[config.mk]
export PLATFORM = ihp-sg13g2
export DESIGN_NAME = cache_way_sel_pipe
export DESIGN_NICKNAME = d
export VERILOG_FILES = /design/src/rtl/cache_sel_pkg.sv /design/src/rtl/way_select_comb.sv /design/src/rtl/cache_way_sel_pipe.sv
export SDC_FILE = /design/constraint.sdc
export NUM_CORES = 1
export LEC_CHECK = 0
export ABC_CLOCK_PERIOD_IN_PS = 1500
export BUFFER_PORTS_ARGS = -buffer_cell sg13g2_buf_4
export CORE_AREA = 24 24 341 344
export CTS_CLUSTER_SIZE = 8
export DETAILED_ROUTE_END_ITERATION = 8
export DIE_AREA = 0 0 365 368
export PLACE_DENSITY = 0.89
export REMOVE_ABC_BUFFERS = 1
export SLEW_MARGIN = 0
export SYNTH_ARGS = -nofsm -noshare
export SYNTH_HDL_FRONTEND = slang
export SYNTH_SLANG_ARGS = --single-unit
[constraint.sdc]
create_clock -name clk -period 1.5 [get_ports clk]
set_clock_uncertainty 0.1 [all_clocks]
set_input_delay 0.225 -clock clk [delete_from_list [all_inputs] [get_ports clk]]
set_output_delay 0.225 -clock clk [all_outputs]
set_load 0.01 [all_outputs]
[src/rtl/cache_sel_pkg.sv]
// cache_sel_pkg
//   Shared types and helpers for the cache way-select blocks.
//   sel_mode_e    : how a way select is encoded (binary index or one-hot hit vector)
//   ERR_CNT_W     : width of the saturating illegal-select counter
//   onehot_to_idx : one-hot vector -> {index, illegal}
package cache_sel_pkg;

   typedef enum logic {
      SEL_BINARY = 1'b0,
      SEL_ONEHOT = 1'b1
   } sel_mode_e;

   localparam int ERR_CNT_W = 8;
   localparam int MAX_WAYS  = 256;

   typedef struct packed {
      logic [7:0] idx;
      logic       illegal;
   } sel_dec_t;

   // Lowest set bit wins; zero or multiple bits set is flagged illegal.
   // With no bit set the index falls back to way 0.
   function automatic sel_dec_t onehot_to_idx(input logic [MAX_WAYS-1:0] hot,
                                              input int ways);
      sel_dec_t res;
      int       cnt;
      res = '0;
      cnt = 0;
      for (int i = MAX_WAYS-1; i >= 0; i--) begin
         if (i < ways && hot[i]) begin
            res.idx = 8'(i);
            cnt     = cnt + 1;
         end
      end
      res.illegal = (cnt != 1);
      return res;
   endfunction

endpackage

[src/rtl/way_select_comb.sv]
// way_select_comb
//   Combinational WAYS:1 select of one way's {data, addr} slice.
//   way_data_i : flattened lines, way i at [i*WIDTH +: WIDTH]
//   way_addr_i : flattened addresses, way i at [i*AWIDTH +: AWIDTH]
//   idx_i      : binary way index (out-of-range index returns way 0)
//   data_o     : selected line, bit-exact
//   addr_o     : selected address, bit-exact
module way_select_comb #(
   parameter  int WIDTH  = 256,
   parameter  int AWIDTH = 32,
   parameter  int WAYS   = 2,
   localparam int IDXW   = $clog2(WAYS)
) (
   input  logic [WAYS*WIDTH-1:0]  way_data_i,
   input  logic [WAYS*AWIDTH-1:0] way_addr_i,
   input  logic [IDXW-1:0]        idx_i,
   output logic [WIDTH-1:0]       data_o,
   output logic [AWIDTH-1:0]      addr_o
);

   always_comb begin
      data_o = way_data_i[0 +: WIDTH];
      addr_o = way_addr_i[0 +: AWIDTH];
      for (int i = 1; i < WAYS; i++) begin
         if (idx_i == IDXW'(i)) begin
            data_o = way_data_i[i*WIDTH +: WIDTH];
            addr_o = way_addr_i[i*AWIDTH +: AWIDTH];
         end
      end
   end

endmodule

[src/rtl/cache_way_sel_pipe.sv]
// cache_way_sel_pipe
//   Selects one way's {line, address} from a captured beat and delivers it
//   through a registered valid/ready output stage with one skid slot.
//   clk, rst_n           : clock, async active-low reset
//   in_valid / in_ready  : input handshake (in_ready is registered)
//   way_data / way_addr  : flattened per-way lines and addresses
//   sel                  : way select, binary index or one-hot per ONEHOT
//   out_valid / out_ready: output handshake
//   out_data/addr/way    : selected line, address and binary way index
//   sel_err / err_count  : sticky illegal-select flag, saturating count
module cache_way_sel_pipe
   import cache_sel_pkg::*;
#(
   parameter  int WIDTH  = 256,
   parameter  int AWIDTH = 32,
   parameter  int WAYS   = 2,
   parameter  int ONEHOT = 0,
   localparam int SELW   = (ONEHOT != 0) ? WAYS : $clog2(WAYS),
   localparam int IDXW   = $clog2(WAYS)
) (
   input  logic                  clk,
   input  logic                  rst_n,
   input  logic                  in_valid,
   output logic                  in_ready,
   input  logic [WAYS*WIDTH-1:0]  way_data,
   input  logic [WAYS*AWIDTH-1:0] way_addr,
   input  logic [SELW-1:0]       sel,
   output logic                  out_valid,
   input  logic                  out_ready,
   output logic [WIDTH-1:0]      out_data,
   output logic [AWIDTH-1:0]     out_addr,
   output logic [IDXW-1:0]       out_way,
   output logic                  sel_err,
   output logic [ERR_CNT_W-1:0]  err_count
);

   localparam sel_mode_e MODE = (ONEHOT != 0) ? SEL_ONEHOT : SEL_BINARY;

   logic [IDXW-1:0]   dec_idx;
   logic              dec_illegal;
   logic [WIDTH-1:0]  sel_data;
   logic [AWIDTH-1:0] sel_addr;

   if (MODE == SEL_ONEHOT) begin : g_onehot
      sel_dec_t dec;
      always_comb begin
         dec         = onehot_to_idx(MAX_WAYS'(sel), WAYS);
         dec_idx     = dec.idx[IDXW-1:0];
         dec_illegal = dec.illegal;
      end
   end else begin : g_binary
      always_comb begin
         dec_illegal = (32'(sel) >= 32'(WAYS));
         dec_idx     = dec_illegal ? '0 : sel;
      end
   end

   way_select_comb #(
      .WIDTH  (WIDTH),
      .AWIDTH (AWIDTH),
      .WAYS   (WAYS)
   ) u_way_select (
      .way_data_i (way_data),
      .way_addr_i (way_addr),
      .idx_i      (dec_idx),
      .data_o     (sel_data),
      .addr_o     (sel_addr)
   );

   logic              or_valid_q, or_valid_d;
   logic [WIDTH-1:0]  or_data_q,  or_data_d;
   logic [AWIDTH-1:0] or_addr_q,  or_addr_d;
   logic [IDXW-1:0]   or_way_q,   or_way_d;
   logic              sk_valid_q, sk_valid_d;
   logic [WIDTH-1:0]  sk_data_q,  sk_data_d;
   logic [AWIDTH-1:0] sk_addr_q,  sk_addr_d;
   logic [IDXW-1:0]   sk_way_q,   sk_way_d;
   logic              err_q,      err_d;
   logic [ERR_CNT_W-1:0] cnt_q,   cnt_d;

   logic accept;
   logic deliver;

   assign accept  = in_valid && !sk_valid_q;
   assign deliver = or_valid_q && out_ready;

   always_comb begin
      or_valid_d = or_valid_q;
      or_data_d  = or_data_q;
      or_addr_d  = or_addr_q;
      or_way_d   = or_way_q;
      sk_valid_d = sk_valid_q;
      sk_data_d  = sk_data_q;
      sk_addr_d  = sk_addr_q;
      sk_way_d   = sk_way_q;
      err_d      = err_q;
      cnt_d      = cnt_q;

      // accept is impossible while the skid is full, so the first branch
      // never competes with an incoming beat.
      if (sk_valid_q && deliver) begin
         or_data_d  = sk_data_q;
         or_addr_d  = sk_addr_q;
         or_way_d   = sk_way_q;
         sk_valid_d = 1'b0;
      end else if (accept && (!or_valid_q || deliver)) begin
         or_valid_d = 1'b1;
         or_data_d  = sel_data;
         or_addr_d  = sel_addr;
         or_way_d   = dec_idx;
      end else if (accept) begin
         sk_valid_d = 1'b1;
         sk_data_d  = sel_data;
         sk_addr_d  = sel_addr;
         sk_way_d   = dec_idx;
      end else if (deliver) begin
         or_valid_d = 1'b0;
      end

      if (accept && dec_illegal) begin
         err_d = 1'b1;
         if (cnt_q != '1) cnt_d = cnt_q + 1'b1;
      end
   end

   always_ff @(posedge clk or negedge rst_n) begin
      if (!rst_n) begin
         or_valid_q <= 1'b0;
         or_data_q  <= '0;
         or_addr_q  <= '0;
         or_way_q   <= '0;
         sk_valid_q <= 1'b0;
         sk_data_q  <= '0;
         sk_addr_q  <= '0;
         sk_way_q   <= '0;
         err_q      <= 1'b0;
         cnt_q      <= '0;
      end else begin
         or_valid_q <= or_valid_d;
         or_data_q  <= or_data_d;
         or_addr_q  <= or_addr_d;
         or_way_q   <= or_way_d;
         sk_valid_q <= sk_valid_d;
         sk_data_q  <= sk_data_d;
         sk_addr_q  <= sk_addr_d;
         sk_way_q   <= sk_way_d;
         err_q      <= err_d;
         cnt_q      <= cnt_d;
      end
   end

   assign in_ready  = !sk_valid_q;
   assign out_valid = or_valid_q;
   assign out_data  = or_data_q;
   assign out_addr  = or_addr_q;
   assign out_way   = or_way_q;
   assign sel_err   = err_q;
   assign err_count = cnt_q;

endmodule

### Word level (Yosys, flattened, before mapping)

Cells that the tools add are included.

| cells by class | value |
|---|---|
| reduce and logical (&&, ||, !) cells | 13 |
| equal/unequal tests | 2 |
| multiplexer cells | 14 |
| bitwise gates (word level) | 2 |

Operator list:

| cell | number |
|---|---|
| 2-to-1 mux 256 bit | 3 |
| 2-to-1 mux 32 bit | 3 |
| 2-to-1 mux 1 bit | 8 |
| AND reduction 3 bit | 2 |
| nonzero test 2 bit | 3 |
| logical AND 1 bit | 4 |
| zero test 1 bit | 2 |
| != test 2 x 1 -> 1 bit (second input constant) | 1 |
| != test 2 bit (second input constant) | 1 |
| inverter 1 bit | 2 |
| AND reduction 2 bit | 1 |
| logical OR 1 bit | 1 |

| word-level totals | value |
|---|---|
| output and inout port bits | 300 |
| bits in registers | 580 |

### Longest topological paths before layout

Gate-level depths: netlist of the first run.

| depth | value |
|---|---|
| depth after elaboration | 5 |
| mapped depth | 7 |
| depth with buffers taken out | 3 |

### Cells and area by module

Synthesis of the first run repeated with hierarchy kept, for this count alone.

| second synthesis, totals | value |
|---|---|
| cells, all modules | 2499 |
| area, all modules | 53383.2 um^2 |

Modules (own cells, without submodules):

| module | area each (um^2) | instances | cells an instance | seq. area each (um^2) |
|---|---|---|---|---|
| cache_way_sel_pipe | 46836.9 | 1 | 2179 | 28413.5 |
| way_select_comb | 6546.4 | 1 | 320 | 0.0 |

### Worst setup path after synthesis of the first run

Ideal clock, no wire load.

| timing path | value |
|---|---|
| path type | reg-to-reg |
| start | register or_valid_q (netlist: out_valid) |
| end | register or_data_q[220] (netlist: out_data[220]) |
| clock period less this slack | 1.137 ns |
| data arrival time | 0.915 ns |
| buffers on the path | 4 |
| required time | 1.278 ns |
| stages on the path, launching flop included | 8 |
| library setup time | 0.122 ns |
| setup slack | 0.363 ns |
| cell sequence | dfrbpq_1 buf_8 and2_1 o21ai_1 buf_8 buf_8 buf_16 mux2_1 |

| between the ends | value |
|---|---|
| cells in the longest elaborated chain, start to end | 4 |
| elaborated cells on any way between the ends | 7 |
| those cells by class | mux (1); reduce/logical (6) |

Ends and longest elaborated chain:

| what | line | text |
|---|---|---|
| start, declared | cache_way_sel_pipe.sv:70 | `logic or_valid_q, or_valid_d;` |
| start signal, assigned | cache_way_sel_pipe.sv:139 | `or_valid_q <= or_valid_d;` |
| zero test 1 bit / logical AND 1 bit (equally long branches) | cache_way_sel_pipe.sv:106, cache_way_sel_pipe.sv:85 |  |
| logical OR 1 bit | cache_way_sel_pipe.sv:106 | `end else if (accept && (!or_valid_q \|\| deliver)) begin` |
| logical AND 1 bit | cache_way_sel_pipe.sv:106 |  |
| nonzero test 2 bit (no source line) | - |  |
| end signal, assigned | cache_way_sel_pipe.sv:140 | `or_data_q <= or_data_d;` |
| end, declared | cache_way_sel_pipe.sv:71 | `logic [WIDTH-1:0] or_data_q, or_data_d;` |

Parallel ways exist; a longest one is shown, timed or not.
A chain may end at the register's enable or synchronous reset.

### Worst setup path in the final report of the first run

| timing path | value |
|---|---|
| start | register or_valid_q (netlist: out_valid) |
| end | register or_data_q[168] (netlist: out_data[168]) |

The elaborated chain is that of the path after synthesis.

==> flow_summary.ini, run 1 <==
[cts]
cts_tree = done
clock_latency_ns = 0.34
numCtsBuffers = 90
root_buffer = buf_16
clockBufferDepth = 3
clk_pin_slew_ns = 0.03
cts_max_level = 4
cts.sinks = 580

[critical_path]
crit_chain = nand3_1, buf_4, buf_2, buf_1, mux2_1, mux2_1
critPathKind = reg -> reg
cp_max_fo = 8
cp-end-kind = flip-flop
cpPeakStageDelay_ns = 0.27
r2r_end = out_data[168]
required_ns = 1.61
r2r_cells = 6
r2r_start = out_valid
worst-path-buf-inv = 3
r2r_slack_ns = -0.05
start_kind = flip-flop
crit_family = buffers and inverters
worst_ep_arrival_time_ns = 1.66
crit_top_cell = mux2_1
critPathSlowestCell = buf_1

[pwr]
leakagePower_nw = 2563
p_per_area_nw_per_um2 = 950.8
irDropWorstVdd_mv = 11.27

[logic_synthesis]
syn_area_um2 = 53740
synth_cell_type_count = 18
synth_area_per_cell_um2 = 28.42
yosysSeqAreaShare = 0.5287
synth-seq-cells = 580
ys_warn_count = 1
postSynthCellCount = 1891

[drt]
dr_wl_metal3_um = 65180
first_iter_violations = 1730
num_vias = 23082
drt-metal2-wl_um = 86970
top_layer = Metal5
drc = 0
post_drt_wl_per_cell_um = 48.26
viasPerCell = 6.835
wl_metal4_um = 10630
ant_nets = 0
dr.pass1.iters = 5
finalWirelength_um = 163000

[outcome]
violations = fanout limit, setup timing
status = finished, violations left

[worst_hold_path]
hp-class = in -> reg
whs_path_depth = 3
holdPathEnd = sk_addr_q[6]
hp-start = way_addr[38]

[die]
die_y_um = 368
fp.dieArea_um2 = 134300
nWellTaps = 0
start_util = 0.5343
fp.dieW_um = 365
rows = 84
pin_count = 881
core_um2 = 100600

[finish]
final_nets = 3952
layout-drive-gt1-share = 0.3438
fillers = 3094
final_cells = 3377
finalInstanceArea_um2 = 75410
fin_util = 0.7497
syn2layout_area_growth_pct = 40.31
diodes = 0

[grt]
grt_max_degree = 17
grt_first_pass_wirelength_um = 193800
grt_overflow = 0
antenna_found_initial = 0
grt_pass1_vias = 22009
track_usage = 0.1290

[timing]
finalCritPeriodShare = 1.035
layout_min_cycle_time_ns = 1.552
slew_headroom = 0.8851
slew_viol_final = 0
worst_slew_pin_slew_ns = 0.2880
setup-tns-final_ns = -0.3853
setup_viol = 20
layout_setup_ws_ns = -0.05234
clock.fmax_mhz = 644.2
hold_viol_final = 0
fanout_violations = 1

[place]
dp_cells = 2991
place_ws_ns = -0.3637
gp_congestion = 0.6775
post_dp_cell_area_um2 = 66260
port_buffers = 871
hpwl_um = 109500

[flow_run]
cap_violations = 0
-- kinds of logic after synthesis --
logic type / after synthesis / synth area share
simple gates: 8 / 0.001553
flops: 580 / 0.5287
compound gates: 3 / 0.0006070
buf+inv: 144 / 0.07907
other cells: 1 / 0.0001350
mux: 1155 / 0.3899
-- Yosys cell counts --
| master | number | area share |
|---|---|---|
| nand3_1 | 1 | 0.00017 |
| a22oi_1 | 1 | 0.00020 |
| buf_1 | 9 | 0.0012 |
| and2_1 | 2 | 0.00034 |
| a21o_1 | 1 | 0.00024 |
| nand2b_2 | 1 | 0.00027 |
| buf_8 | 35 | 0.015 |
| o21ai_1 | 1 | 0.00017 |
| tielo | 1 | 0.00014 |
| buf_4 | 31 | 0.0084 |
| buf_2 | 5 | 0.00084 |
| mux2_1 | 1155 | 0.39 |
| inv_1 | 1 | 0.00010 |
| nor2b_2 | 2 | 0.00047 |
| buf_16 | 63 | 0.053 |
| dfrbpq_1 | 580 | 0.53 |
| nand2_1 | 1 | 0.00014 |
| nand2b_1 | 1 | 0.00017 |
-- placed cells by master (no fill, tap or decap) --
cell type      count
nand2b_1           1
buf_4            900
buf_2             97
buf_16           100
inv_1              1
a22oi_1            1
o21ai_1            1
inv_4              1
nor2b_2            2
nand2b_2           1
buf_8             60
nand3_1            1
tielo              9
nand2_1            1
dlygate4sd3_1    285
buf_1            178
and2_1             2
mux2_1          1155
a21o_1             1
dfrbpq_1         580
-- worst max-delay path by stage --
stage	to	slack [ns]	cells after the start	from
6_report	out_data[168]	-0.05	6	out_valid
5_1_grt	out_data[168]	-0.11	6	out_valid
4_1_cts	out_data[22]	0.002	7	out_valid
3_5_place_dp	out_data[188]	-0.36	9	sel
3_3_place_gp	out_data[48]	0.06	7	out_ready
2_1_floorplan	out_addr[0]	-10.46	3	out_valid
-- metrics by stage --
step	power [W]	hold slack, ns
finish	0.07170	0.1063
global route	0.07366	0.04234
CTS	0.06970	0.009172
detailed placement	0.05520	0.2091
global placement	0.05432	0.2075
floorplan	0.04275	0.1988
-- report_power, final --
part	internal (W)	switching, W
clock	0.00940	0.00500
combinational	0.0135	0.00853
sequential	0.0318	0.00354
total	0.0546	0.0171
-- layout make-up --
class,instances,area (µm²),area share
clock buffers,97,4400,0.05835
flip-flops and latches,580,28410,0.3768
multi-input cells,1166,21070,0.2794
repair buffers,1523,21440,0.2843
inverters,1,5.443,0.00007218
tie cells,9,65.32,0.0008662
clock inverters,1,10.89,0.0001444
-- state kept, by name, indices dropped and copies added, names as in the netlist --
register	flops
out_data	256
sk_data_q	256
out_addr	32
sk_addr_q	32
out_valid	1
out_way	1
sk_valid_q	1
sk_way_q	1
-- worst reg2reg max path, stage delays in order (launching register included) --
cell and delay (ns):
dfrbpq_1 0.24, nand3_1 0.10, buf_4 0.16, buf_2 0.16
buf_1 0.27, mux2_1 0.25, mux2_1 0.15
-- repair_timing --
item | CTS | global route
pin swaps | 0 | 1
hold buffers | 1 | 284
setup buffers | 0 | 3
setup endpoints to repair | 25 | 58
hold endpoints to repair | 2 | 153
resized for setup | 6 | 12
-- routing by layer --
layer | track usage | vias up
Metal1 | - | 10330
Metal2 | 0.3274 | 11654
Metal3 | 0.1967 | 1080
Metal4 | 0.004456 | 18
Metal5 | 0 | -
(Power assumes the default switching activity.)
==> run 2, diff against run 1 <==
- CELL_PAD_IN_SITES_DETAIL_PLACEMENT: not set -> 0
- CELL_PAD_IN_SITES_GLOBAL_PLACEMENT: not set -> 1
- CORE_AREA: 24 24 341 344 -> 24 24 371 374
- DIE_AREA: 0 0 365 368 -> 0 0 395 398
- PLACE_DENSITY: 0.89 -> 0.8
==> flow_summary.ini, run 2 (synthesis gave the netlist of run 1 again) <==
[outcome]
status = finished, violations left
violations = fanout limit

[place]
hpwl_um = 110200
gp_congestion = 0.6374
port_buffers = 871
post_dp_cell_area_um2 = 66330

[timing]
hold_viol_final = 0
fanout_violations = 1
setup-tns-final_ns = 0
slew_viol_final = 0
clock.fmax_mhz = 700.1
layout_min_cycle_time_ns = 1.428
slew_headroom = 0.8939
finalCritPeriodShare = 0.9522
timing.hold.ws_ns = 0.06846
worst_slew_pin_slew_ns = 0.2660
grt_setup_unrepaired = yes
setup_viol = 0

[pwr]
leakagePower_nw = 3760
p_per_area_nw_per_um2 = 974.6
irDropWorstVdd_mv = 11.32

[die]
fp.dieW_um = 395
die_y_um = 398
start_util = 0.4508
fp.dieArea_um2 = 157200
nWellTaps = 0
rows = 91
pin_count = 881
core_um2 = 119200

[finish]
fillers = 5633
diodes = 0
final_nets = 3655
final_cell_mix = 1155 x mux2_1, 901 x buf_4, 580 x dfrbpq_1
final_common_cell = mux2_1
area.sequential_um2 = 28410
multi_input_area_um2 = 21070
layout-drive-gt1-share = 0.3760
syn2layout_area_growth_pct = 31.67
finalInstanceArea_um2 = 70760

[drt]
viasPerCell = 6.027
drc = 0
dr.pass1.iters = 4
top_layer = Metal4
drt-metal2-wl_um = 69060
post_drt_wl_per_cell_um = 42.34
first_iter_violations = 661
num_vias = 18562
ant_nets = 0
finalWirelength_um = 130400
wl_metal4_um = 983
dr_wl_metal3_um = 60360

[critical_path]
r2r_start = out_valid
start_kind = flip-flop
required_ns = 1.62
cp-end-kind = flip-flop
critPathKind = reg -> reg
worst_ep_arrival_time_ns = 1.54
r2r_cells = 7
crit_start = out_valid
cp_max_fo = 8

[cts]
cts_max_level = 4
clk_pin_slew_ns = 0.03
root_buffer = buf_16
cts.sinks = 580
numCtsBuffers = 90
cts_setup_buffers = 0
clockBufferDepth = 3
clock_latency_ns = 0.34
cts_tree = done

[grt]
antenna_found_initial = 0
grt_pass1_vias = 21441
grt_first_pass_wirelength_um = 183700
grt_overflow = 0
grt_max_degree = 17
track_usage = 0.1046

[worst_hold_path]
hp-start = in_valid
hp-class = in -> reg
whs_path_depth = 3

[flow_run]
cap_violations = 0
run 2: cell types whose count changed in the layout (fill, tap and decap cells not counted), sizes merged:
cell         delta
dlygate4sd3   -284
buf            -13
run 2: worst max-delay path, cell delays in order, from the launching register on:
cell and delay, ns:
dfrbpq_1 0.22, and2_1 0.09, o21ai_1 0.13, buf_4 0.19, buf_2 0.13, buf_2 0.10
buf_2 0.15, mux2_1 0.19
run 2: report_power, final:
group / switching, W / internal [W] / total, W
registers: 0.00287 / 0.0318 / 0.0346
clock network: 0.00471 / 0.00939 / 0.0141
logic: 0.00736 / 0.0129 / 0.0202
total: 0.0149 / 0.0540 / 0.0690
run 2: repair_timing:
item,4_1_cts,5_1_grt
hold buffers,1,0
endpoints found under the setup margin,16,9
resized for setup,2,0
hold endpoints to repair,2,0
run 2: path summary, 6_finish.rpt:
kind	end	slack (ns)
max	out_data[198]	0.07
min reg2reg	sk_data_q[131]	0.21
min	out_valid	0.07
max in group asynchronous	out_data[177]	0.65
max reg2reg	out_data[198]	0.07
min in group asynchronous	sk_data_q[192]	0.15
run 2: metrics by stage:
stage	total power [W]	utilization	instances	setup slack, ns
6_report	0.06896	0.5936	3080	0.07163
5_1_grt	0.07150	0.5936	3080	-0.01498
4_1_cts	0.06939	0.5936	3080	0.03172
3_5_place_dp	0.05518	0.5564	2981	-0.2861
3_3_place_gp	0.05457	0.5561	2975	0.03116
2_1_floorplan	0.04275	-	1756	-10.46
run 2: area by class of cell:
type / instances / share of cell area
flip-flops and latches: 580 / 0.4015
multi-input cells: 1166 / 0.2978
repair buffers: 1226 / 0.2374
clock buffers: 97 / 0.06218
tie cells: 9 / 0.0009231
clock inverters: 1 / 0.0001538
inverters: 1 / 0.00007692
run 2: routing by layer:
layer	GRT usage	up-vias
Metal1	-	9737
Metal5	0	-
Metal3	0.1756	118
Metal2	0.2486	8707
Metal4	0.0003960	0
==> run 3, diff against run 2 <==
- CORE_AREA: 24 24 371 374 -> 24 24 374 377
- DIE_AREA: 0 0 395 398 -> 0 0 398 401
- SYNTH_HIERARCHICAL: not set -> 1
==> flow_summary.ini, run 3 <==
[grt]
grt_overflow = 0
grt_util_metal4 = 0.001236
grt_max_degree = 17
grt_use_metal3 = 0.1803
track_usage = 0.1088
antenna_found_initial = 0
grt_pass1_vias = 24160
gr-usage-metal2 = 0.2616
busiest_layer = Metal2
grt_first_pass_wirelength_um = 197200

[outcome]
status = finished, violations left
violations = fanout limit

[finish]
final_cell_mix = 898 x buf_4, 580 x inv_1, 580 x dfrbpq_1
diodes = 0
final_common_cell = buf_4
layout-drive-gt1-share = 0.3037
syn2layout_area_growth_pct = 30.94
fillers = 6115
finalInstanceArea_um2 = 69900
final_nets = 4339

[logic_synthesis]
synth.top_cell.area_share = 0.5323
yosys-top-cells-count = 580 x dfrbpq_1, 580 x inv_1, 577 x mux2_1
synth_ff_type = dfrbpq_1
synth_area_leaders = dfrbpq_1 53%, mux2_1 20%, a221oi_1 7.9%
synth_area_per_cell_um2 = 21.36
synth_cell_type_count = 18
syn_area_um2 = 53380
yosysSeqAreaShare = 0.5323
yosysTopAreaCell = dfrbpq_1
ys_warn_count = 4
synth-seq-cells = 580
postSynthCellCount = 2499

[die]
start_util = 0.4387
pin_count = 881
fp.dieW_um = 398
nWellTaps = 0
core_um2 = 121700
rows = 92
die_y_um = 401
fp.dieArea_um2 = 159600

[drt]
num_vias = 22037
ant_nets = 0
finalWirelength_um = 137300
dr_wl_metal3_um = 62270
drc = 0
viasPerCell = 5.855
wl_metal4_um = 2327
drt-metal2-wl_um = 72680
post_drt_wl_per_cell_um = 36.47
dr.pass1.iters = 5
first_iter_violations = 1154

[timing]
layout_setup_ws_ns = 0.03009
slew_headroom = 0.9002
finalCritPeriodShare = 0.9799
layout_min_cycle_time_ns = 1.470
setup_viol = 0
timing.hold.ws_ns = 0.09110
hold_viol_final = 0
clock.fmax_mhz = 680.3
grt_setup_unrepaired = no
fanout_violations = 1
slew_viol_final = 0
worst_slew_pin_slew_ns = 0.2502

[critical_path]
critPathKind = in -> reg
r2r_slack_ns = 0.13
required_ns = 1.59
cp-end-kind = flip-flop
worst_ep_arrival_time_ns = 1.56
r2r_start = out_valid
cp_max_fo = 8
r2r_cells = 8
r2r_end = out_addr[30]
start_kind = input port

[flow_run]
cap_violations = 0

[cts]
root_buffer = buf_16
clk_pin_slew_ns = 0.03
numCtsBuffers = 90
clock_latency_ns = 0.33
clockBufferDepth = 3
cts.sinks = 580
cts_tree = done
cts_max_level = 4

[worst_hold_path]
hp-class = in -> reg
hp-start = way_data[366]
holdPathEnd = out_data[110]
whs_path_depth = 4

[pwr]
power.total_w = 0.06624
p_per_area_nw_per_um2 = 947.6
leakagePower_nw = 3882
irDropWorstVdd_mv = 22.61

[place]
place_ws_ns = -0.3395
hpwl_um = 116900
post_dp_cell_area_um2 = 65400
gp_congestion = 0.6445
port_buffers = 871
[run 3: cell type report]
type,instances,area [µm²],share of cell area
tie cells,9,65.32,0.0009345
clock buffers,97,4400,0.06295
repair buffers,1331,16980,0.2430
clock inverters,1,10.89,0.0001557
multi-input cells,1166,16870,0.2413
inverters,580,3157,0.04517
flip-flops and latches,580,28410,0.4065
[run 3: power breakdown]
part | internal (W) | switching [W]
clock | 0.00939 | 0.00463
sequential | 0.0315 | 0.00277
combinational | 0.00988 | 0.00805
[run 3: cells by family after synthesis]
logic type      share of synthesized area
flops                              0.5323
compound gates                    0.07919
other cells                     0.0001360
mux                                0.1961
buf+inv                            0.1516
simple gates                      0.04068
[run 3: through the flow]
stage,cells,utilization,TNS (ns)
floorplan,2335,-,-3903.51
global placement,3650,0.5368,0
detailed placement,3661,0.5375,-24.35
CTS,3764,0.5743,0
global route,3764,0.5744,0
finish,3764,0.5744,0
[run 3: worst max-delay path by stage]
stage	startpoint	cells after the start	slack (ns)	endpoint
after global placement	sel	7	0.12	out_data[148]
after global routing	in_valid	9	0.0009	out_data[190]
after CTS	in_valid	9	0.03	out_addr[24]
after detailed placement	rst_n	7	-0.34	sk_data_q[48]
final	in_valid	9	0.03	out_addr[22]
after floorplan	out_valid	3	-8.85	sk_addr_q[0]
[run 3: critical path: stages]
cell and delay [ns]:
dlygate4sd3_1 0.39, buf_4 0.12, nand2b_2 0.06, a21o_1 0.16, buf_8 0.11, buf_2 0.10, buf_2 0.13, buf_2 0.10
a221oi_1 0.15
[run 3: timing repair]
| item | CTS | global route |
|---|---|---|
| endpoints found under the hold margin | 3 | 0 |
| setup endpoints to repair | 11 | 42 |
| hold buffers | 4 | 0 |
| resized for setup | 0 | 8 |
| setup buffers | 1 | 0 |
| pin swaps | 1 | 1 |
[run 3: layer usage]
| metal | share of wire | vias up |
|---|---|---|
| Metal5 | 0 | - |
| Metal4 | 0.017 | 0 |
| Metal3 | 0.45 | 310 |
| Metal2 | 0.53 | 10329 |
| Metal1 | - | 11398 |
